$ cat src/rtl/uart_tx_buf.sv
// uart_tx_buf: byte FIFO feeding a UART transmitter.
//   A never-stalling write port fills a DEPTH-entry array. A single output
//   register presents bytes on a valid/ready stream (tdata/tvalid/tready).
//   Total capacity is DEPTH+1 bytes. Writes arriving while the array is full
//   are dropped and raise the sticky ovf flag.
//
// Ports:
//   clk, rstn          clock, asynchronous active-low reset
//   wr_data, wr_en     enqueue byte / strobe
//   ovf_clr            synchronous clear of ovf (and drop_cnt)
//   full, empty, count array occupancy status (output register not counted)
//   ovf                sticky overflow flag
//   tdata, tvalid      byte stream to the transmitter
//   tready             transmitter accepts the presented byte
//   drop_cnt           saturating dropped-write counter, present only when
//                      UART_TX_BUF_DROPCNT_EN is defined
module uart_tx_buf #(
  parameter int DEPTH = 16,
  localparam int PTR_W = $clog2(DEPTH)
) (
  input  logic             clk,
  input  logic             rstn,
  input  logic [7:0]       wr_data,
  input  logic             wr_en,
  input  logic             ovf_clr,
  output logic             full,
  output logic             empty,
  output logic [PTR_W:0]   count,
  output logic             ovf,
  output logic [7:0]       tdata,
  output logic             tvalid,
  input  logic             tready
`ifdef UART_TX_BUF_DROPCNT_EN
  ,
  output logic [15:0]      drop_cnt
`endif
);

  logic [7:0]       mem [DEPTH];
  logic [PTR_W-1:0] wr_ptr;
  logic [PTR_W-1:0] rd_ptr;
  logic             wr_acc;
  logic             wr_drop;
  logic             load;
  logic [PTR_W:0]   count_nxt;

  // full/empty are registered, so acceptance and loading depend only on
  // state; a pop in the same cycle never rescues a write seen while full.
  assign wr_acc  = wr_en && !full;
  assign wr_drop = wr_en && full;
  assign load    = (!tvalid || tready) && !empty;

  always_comb begin
    count_nxt = count;
    case ({wr_acc, load})
      2'b10:   count_nxt = count + (PTR_W+1)'(1);
      2'b01:   count_nxt = count - (PTR_W+1)'(1);
      default: count_nxt = count;
    endcase
  end

  // Array storage carries no reset; validity is tracked by count/pointers.
  always_ff @(posedge clk) begin
    if (wr_acc) mem[wr_ptr] <= wr_data;
  end

  always_ff @(posedge clk or negedge rstn) begin
    if (!rstn) begin
      wr_ptr <= '0;
      rd_ptr <= '0;
      count  <= '0;
      full   <= 1'b0;
      empty  <= 1'b1;
    end else begin
      if (wr_acc) wr_ptr <= wr_ptr + PTR_W'(1);
      if (load)   rd_ptr <= rd_ptr + PTR_W'(1);
      count <= count_nxt;
      full  <= (count_nxt == (PTR_W+1)'(DEPTH));
      empty <= (count_nxt == '0);
    end
  end

  // Output register: tdata holds its value after the last byte leaves.
  always_ff @(posedge clk or negedge rstn) begin
    if (!rstn) begin
      tdata  <= 8'hFF;
      tvalid <= 1'b0;
    end else if (load) begin
      tdata  <= mem[rd_ptr];
      tvalid <= 1'b1;
    end else if (tvalid && tready) begin
      tvalid <= 1'b0;
    end
  end

  // A drop coinciding with a clear leaves the flag set.
  always_ff @(posedge clk or negedge rstn) begin
    if (!rstn)        ovf <= 1'b0;
    else if (wr_drop) ovf <= 1'b1;
    else if (ovf_clr) ovf <= 1'b0;
  end

`ifdef UART_TX_BUF_DROPCNT_EN
  always_ff @(posedge clk or negedge rstn) begin
    if (!rstn) begin
      drop_cnt <= '0;
    end else if (wr_drop) begin
      if (ovf_clr)                drop_cnt <= 16'd1;
      else if (drop_cnt != '1)    drop_cnt <= drop_cnt + 16'd1;
    end else if (ovf_clr) begin
      drop_cnt <= '0;
    end
  end
`endif

endmodule
$ cat config.mk
export PLATFORM = ihp-sg13g2
export DESIGN_NAME = uart_tx_buf
export DESIGN_NICKNAME = d
export VERILOG_FILES = /design/src/rtl/uart_tx_buf.sv
export SDC_FILE = /design/constraint.sdc
export NUM_CORES = 1
export LEC_CHECK = 0
export BUFFER_PORTS_ARGS = -buffer_cell sg13g2_buf_4
export CORE_ASPECT_RATIO = 0.8
export CORE_MARGIN = 24
export CORE_UTILIZATION = 50
export CTS_CLUSTER_DIAMETER = 150
export DETAILED_ROUTE_END_ITERATION = 10
export GPL_TIMING_DRIVEN = 1
export PLACE_DENSITY_LB_ADDON = 0.2
export SYNTH_ARGS = -nofsm -noshare
export SYNTH_HDL_FRONTEND = slang
export SYNTH_SLANG_ARGS = --single-unit
$ cat constraint.sdc
create_clock -name clk -period 1.38 [get_ports clk]
set_input_delay 0.069 -clock clk [delete_from_list [all_inputs] [get_ports clk]]
set_output_delay 0.069 -clock clk [all_outputs]
set_load 0.05 [all_outputs]
# Word-level counts from Yosys, hierarchy flattened
# Memory sizes are Yosys's and may differ from the RTL's. A register that Yosys moved wholly into a read port is not among the register bits.
# Index checks and enable logic that the tools add are counted.
[word_totals]
wordCells = 34
memories = 1
mem_bits_rw = 128
output_inout_bits = 17
input_bits = 13
reg_bits = 17
[memory_table]
columns = ["memory", "words", "width", "read_ports", "rd_clocked_by_memory_dff", "wr", "line", "source"]
rows = [
  ["mem", 16, 8, 1, 1, 1, "39", "logic [7:0] mem [DEPTH];"],
]
[classes]
n_eq_ne = 3
addsub = 4
n_reduce_logical = 12
mux = 7
[ops]
columns = ["op", "n"]
rows = [
  ["case mux 5 bit (2 select lines)", 1],
  ["adder 4 x 1 -> 4 bit (second input constant)", 2],
  ["2-to-1 mux 1 bit", 6],
  ["adder 5 x 1 -> 5 bit (second input constant)", 1],
  ["== test 5 bit (second input constant)", 1],
  ["zero test 5 bit", 1],
  ["subtractor 5 x 1 -> 5 bit (second input constant)", 1],
  ["logical AND 1 bit", 4],
  ["zero test 1 bit", 4],
  ["nonzero test 2 bit", 2],
  ["== test 2 x 1 -> 1 bit (second input constant)", 1],
  ["== test 2 bit (second input constant)", 1],
  ["logical OR 1 bit", 1],
]

# Depth between registers and ports, before layout
[depth]
ltp_word = 6
ltp_mapped = 7
ltp_nobuf = 5

# Worst setup path before layout
# No wires, ideal clock.
[synth_path]
path_type = "register to register"
startpoint = "register full"
endpoint = "memory mem[1][0]"
required_time_ns = 1.258
setup_ns = 0.122
stages_incl_launch_ff = 8
synth_period_minus_slack_ns = 1.153
n_path_buf = 3
setup_slack_ns = 0.227
arrival_time_ns = 1.031
path_cell_list = "dfrbpq_1 > nor2b_2 > buf_8 > nand3b_1 > buf_4 > nor3_1 > buf_4 > mux2_1"
[synth_between]
elab_chain_len = 4
[synth_rtl]
columns = ["item", "line", "source"]
rows = [
  ["start, declared", "26", "output logic full,"],
  ["start signal, assigned", "78", "full <= (count_nxt == (PTR_W+1)'(DEPTH));"],
  ["zero test 1 bit", "49", "assign wr_acc = wr_en && !full;"],
  ["logical AND 1 bit", "49", ""],
  ["2-to-1 mux 1 bit", "64", "if (wr_acc) mem[wr_ptr] <= wr_data;"],
  ["2-to-1 mux 1 bit (not written as such)", "64", ""],
  ["end, declared", "39", ""],
]
# Every way passes these cells.

# Worst setup path in the final report
[layout_path]
startpoint = "register full"
endpoint = "memory mem[5][1]"
# Same word-level chain as after synthesis.

==> impl_metrics.tcl <==
set metrics [dict create \
    finClkSkew_ns 0.00759 \
    wl_per_cell_um 30.2 \
    worst-slew-pin-transition_ns 0.335 \
    worstSetupPathType "reg2reg" \
    hold_viol_final 0 \
    period_share_pct 91.3 \
    fp.coreArea_um2 25200 \
    cts.sinks 153 \
    max-cap-violations 0 \
    clock_latency_ns 0.37 \
    path_max_fanout 6 \
    rsz0062_at_grt "false" \
    drt_pass1_iterations 4 \
    start_util_pct 51.7 \
    diodes 0 \
    stdcell_area_um2 16100 \
    avgSynthCellArea_um2 25.4 \
    crit_path_start_kind "flop" \
    crit_path_top_delay_cell "nor2_1" \
    cpPeakStageDelay_ns 0.29 \
    port_buffers 29 \
    drt_iter0_markers 178 \
    vdd_ir_drop_max_mv 34.4 \
    metal4WireLength_um 255 \
    cp.buffers_inverters 1 \
    synth_ff_type "dfrbpq_1" \
    ant_nets 0 \
    cts_tree "done" \
    power_uw 19800 \
    hold_class "in2reg" \
    antenna_found_initial 0 \
    crit_required_ns 1.63 \
    synth_cell_type_count 30 \
    die_y_um 192 \
    crit_chain "nor2b_2 > nand3b_1 > nor2_1 > buf_8 > mux2_1" \
    post-dp-hpwl_um 16200 \
    p_per_area_nw_per_um2 1230 \
    yosysWarnings 1 \
    nNetsFinal 753 \
    cts_buffer_depth 3 \
    via_per_inst 5.92 \
    post_dp_cell_area_um2 14400 \
    drv_fanout 1 \
    ys_seq_elements 153 \
    syn_area_um2 13000 \
    dr_wl_metal3_um 10500 \
    grt_max_degree 17 \
    multiInputGateArea_um2 4830 \
    slew_headroom_pct 86.6 \
    netlist_instances 514 \
    maxSlewViolCount 0 \
    seq_area_um2 7500 \
    h-tree-depth 5 \
    die-area_um2 44000 \
    max_freq_mhz 794 \
    clock-root-buffer "buf_8" \
    crit_family "simple AND/OR/NAND/NOR gates" \
    vias 4410 \
    power.leakage_uw 0.705 \
    grt_pass1_vias 4761 \
    cp-end-kind "flop" \
    syn2layout_area_growth_pct 23.6 \
    fillerInstances 1136 \
    gp_congestion 0.461 \
    tns_ns 0 \
    wl_metal2_um 11700 \
    track_usage_pct 6.90 \
    dieWidth_um 229 \
    cts.reportedPaths.clkPinSlew_ns 0.03 \
    critPathArrivalTime_ns 1.51 \
    violations "fanout limit" \
    grt_pass1_wl_um 34400 \
    io-pin-count 30 \
    numCtsBuffers 49 \
    yosysSeqAreaShare_pct 57.5 \
    drc 0 \
    num_tap_cells 0 \
    routed_wl_um 22500 \
    status "finished with violations" \
    rows 37 \
    setup_violations 0 \
    fin_crit_ns 1.26 \
    drive_gt1_share_pct 14.8 \
    grt-ovfl-total 0 \
]
## cell type report
type | instances | area share (%)
clock buffers | 49 | 9.33
clock inverters | 7 | 0.236
inverters | 15 | 0.506
multi-input cells | 288 | 29.9
flip-flops and latches | 153 | 46.5
tie cells | 128 | 5.76
repair buffers | 105 | 7.78
## tightest hold or removal path: stages
cell and delay, ns:
buf_4 0.06, buf_1 0.14, mux2_1 0.14
## cells by family (layout without fill, tap and decap cells)
logic type | after synthesis | count (layout) | share of synthesized area, %
compound gates | 36 | 36 | 2.64
other cells | 1 | 128 | 0.0556
mux | 168 | 168 | 28.1
flops | 153 | 153 | 57.5
xor+xnor | 12 | 12 | 1.34
simple gates | 72 | 72 | 4.91
buf+inv | 72 | 176 | 5.49
## state kept, by name, indices dropped and copies added, names as in the netlist
signal / cells
count: 5
wr_ptr: 4
tdata: 8
tvalid: 1
ovf: 1
full: 1
rd_ptr: 4
empty: 1
mem: 128
## where the power goes
group | switching (uW) | internal (uW)
combinational | 2040 | 3050
sequential | 876 | 8880
clock | 1510 | 3450
## cells in the mapped netlist (3+ instances only)
cell type	n	share of area [%]
buf_8	6	1.1
a22oi_1	3	0.25
dfrbpq_1	153	57
xnor2_1	12	1.3
and2_1	4	0.28
nor2b_1	4	0.28
a21oi_1	15	1.0
nand2_1	10	0.56
nand2b_1	9	0.63
mux2_1	137	19
nor2_1	19	1.1
nor3_1	7	0.49
buf_4	13	1.4
nand3_1	10	0.70
inv_1	15	0.63
buf_2	16	1.1
buf_1	22	1.2
o21ai_1	15	1.0
mux4_1	31	9.1
## placed cells by master, fill, tap and decap left out, types with 2 or more instances in the layout
| master | netlist | final |
|---|---|---|
| nor3_1 | 7 | 7 |
| mux2_1 | 137 | 137 |
| nand2_1 | 10 | 10 |
| o21ai_1 | 15 | 15 |
| buf_4 | 13 | 29 |
| inv_1 | 15 | 22 |
| nand2b_1 | 9 | 9 |
| nor2b_1 | 4 | 4 |
| buf_16 | 0 | 16 |
| buf_8 | 6 | 42 |
| mux4_1 | 31 | 31 |
| nand4_1 | 2 | 2 |
| a21o_1 | 2 | 2 |
| dfrbpq_1 | 153 | 153 |
| xnor2_1 | 12 | 12 |
| nor2_1 | 19 | 19 |
| nand3_1 | 10 | 10 |
| a21oi_1 | 15 | 15 |
| a22oi_1 | 3 | 3 |
| tiehi | 1 | 128 |
| dlygate4sd3_1 | 0 | 11 |
| buf_2 | 16 | 20 |
| buf_1 | 22 | 36 |
| and2_1 | 4 | 4 |
## metal layers
metal / GRT usage, % / vias to the layer above / share of wire, %
Metal5: 0 / - / 0.17
Metal4: 0 / 2 / 1.1
Metal3: 11.7 / 46 / 47
Metal2: 16.3 / 2057 / 52
Metal1: - / 2305 / -
## what timing repair did
action / 4_1_cts / 5_1_grt
hold endpoints to repair: 34 / 0
gates resized for setup: 0 / 1
setup buffers: 0 / 0
endpoints found under the setup margin: 0 / 6
hold buffers: 11 / 0
## metrics by stage
stage	hold slack, ns	setup slack, ns	std cells	util [%]
after floorplan	0.166	0.227	641	-
after global placement	0.274	0.135	678	57.1
after detailed placement	0.277	0.0930	678	57.1
after CTS	0.0658	0.0738	745	63.9
after global routing	0.0810	0.0290	745	63.9
final	0.0783	0.121	745	63.9
## path summary, 6_finish.rpt
path / startpoint / end / depth (start not counted) / slack (ns)
max: full$_DFF_PN0_ / mem[5][1]$_DFFE_PP_ / 5 / 0.12
min: wr_data[6] / mem[8][6]$_DFFE_PP_ / 3 / 0.08
max reg2reg: full$_DFF_PN0_ / mem[5][1]$_DFFE_PP_ / 5 / 0.12
min reg2reg: tdata[4]$_DFFE_PN1P_ / tdata[4]$_DFFE_PN1P_ / 2 / 0.28
max in group asynchronous: rstn / rd_ptr[1]$_DFFE_PN0P_ / 4 / 0.66
min in group asynchronous: rstn / wr_ptr[1]$_DFFE_PN0P_ / 2 / 0.30
Power figures use the tool's default switching activity.
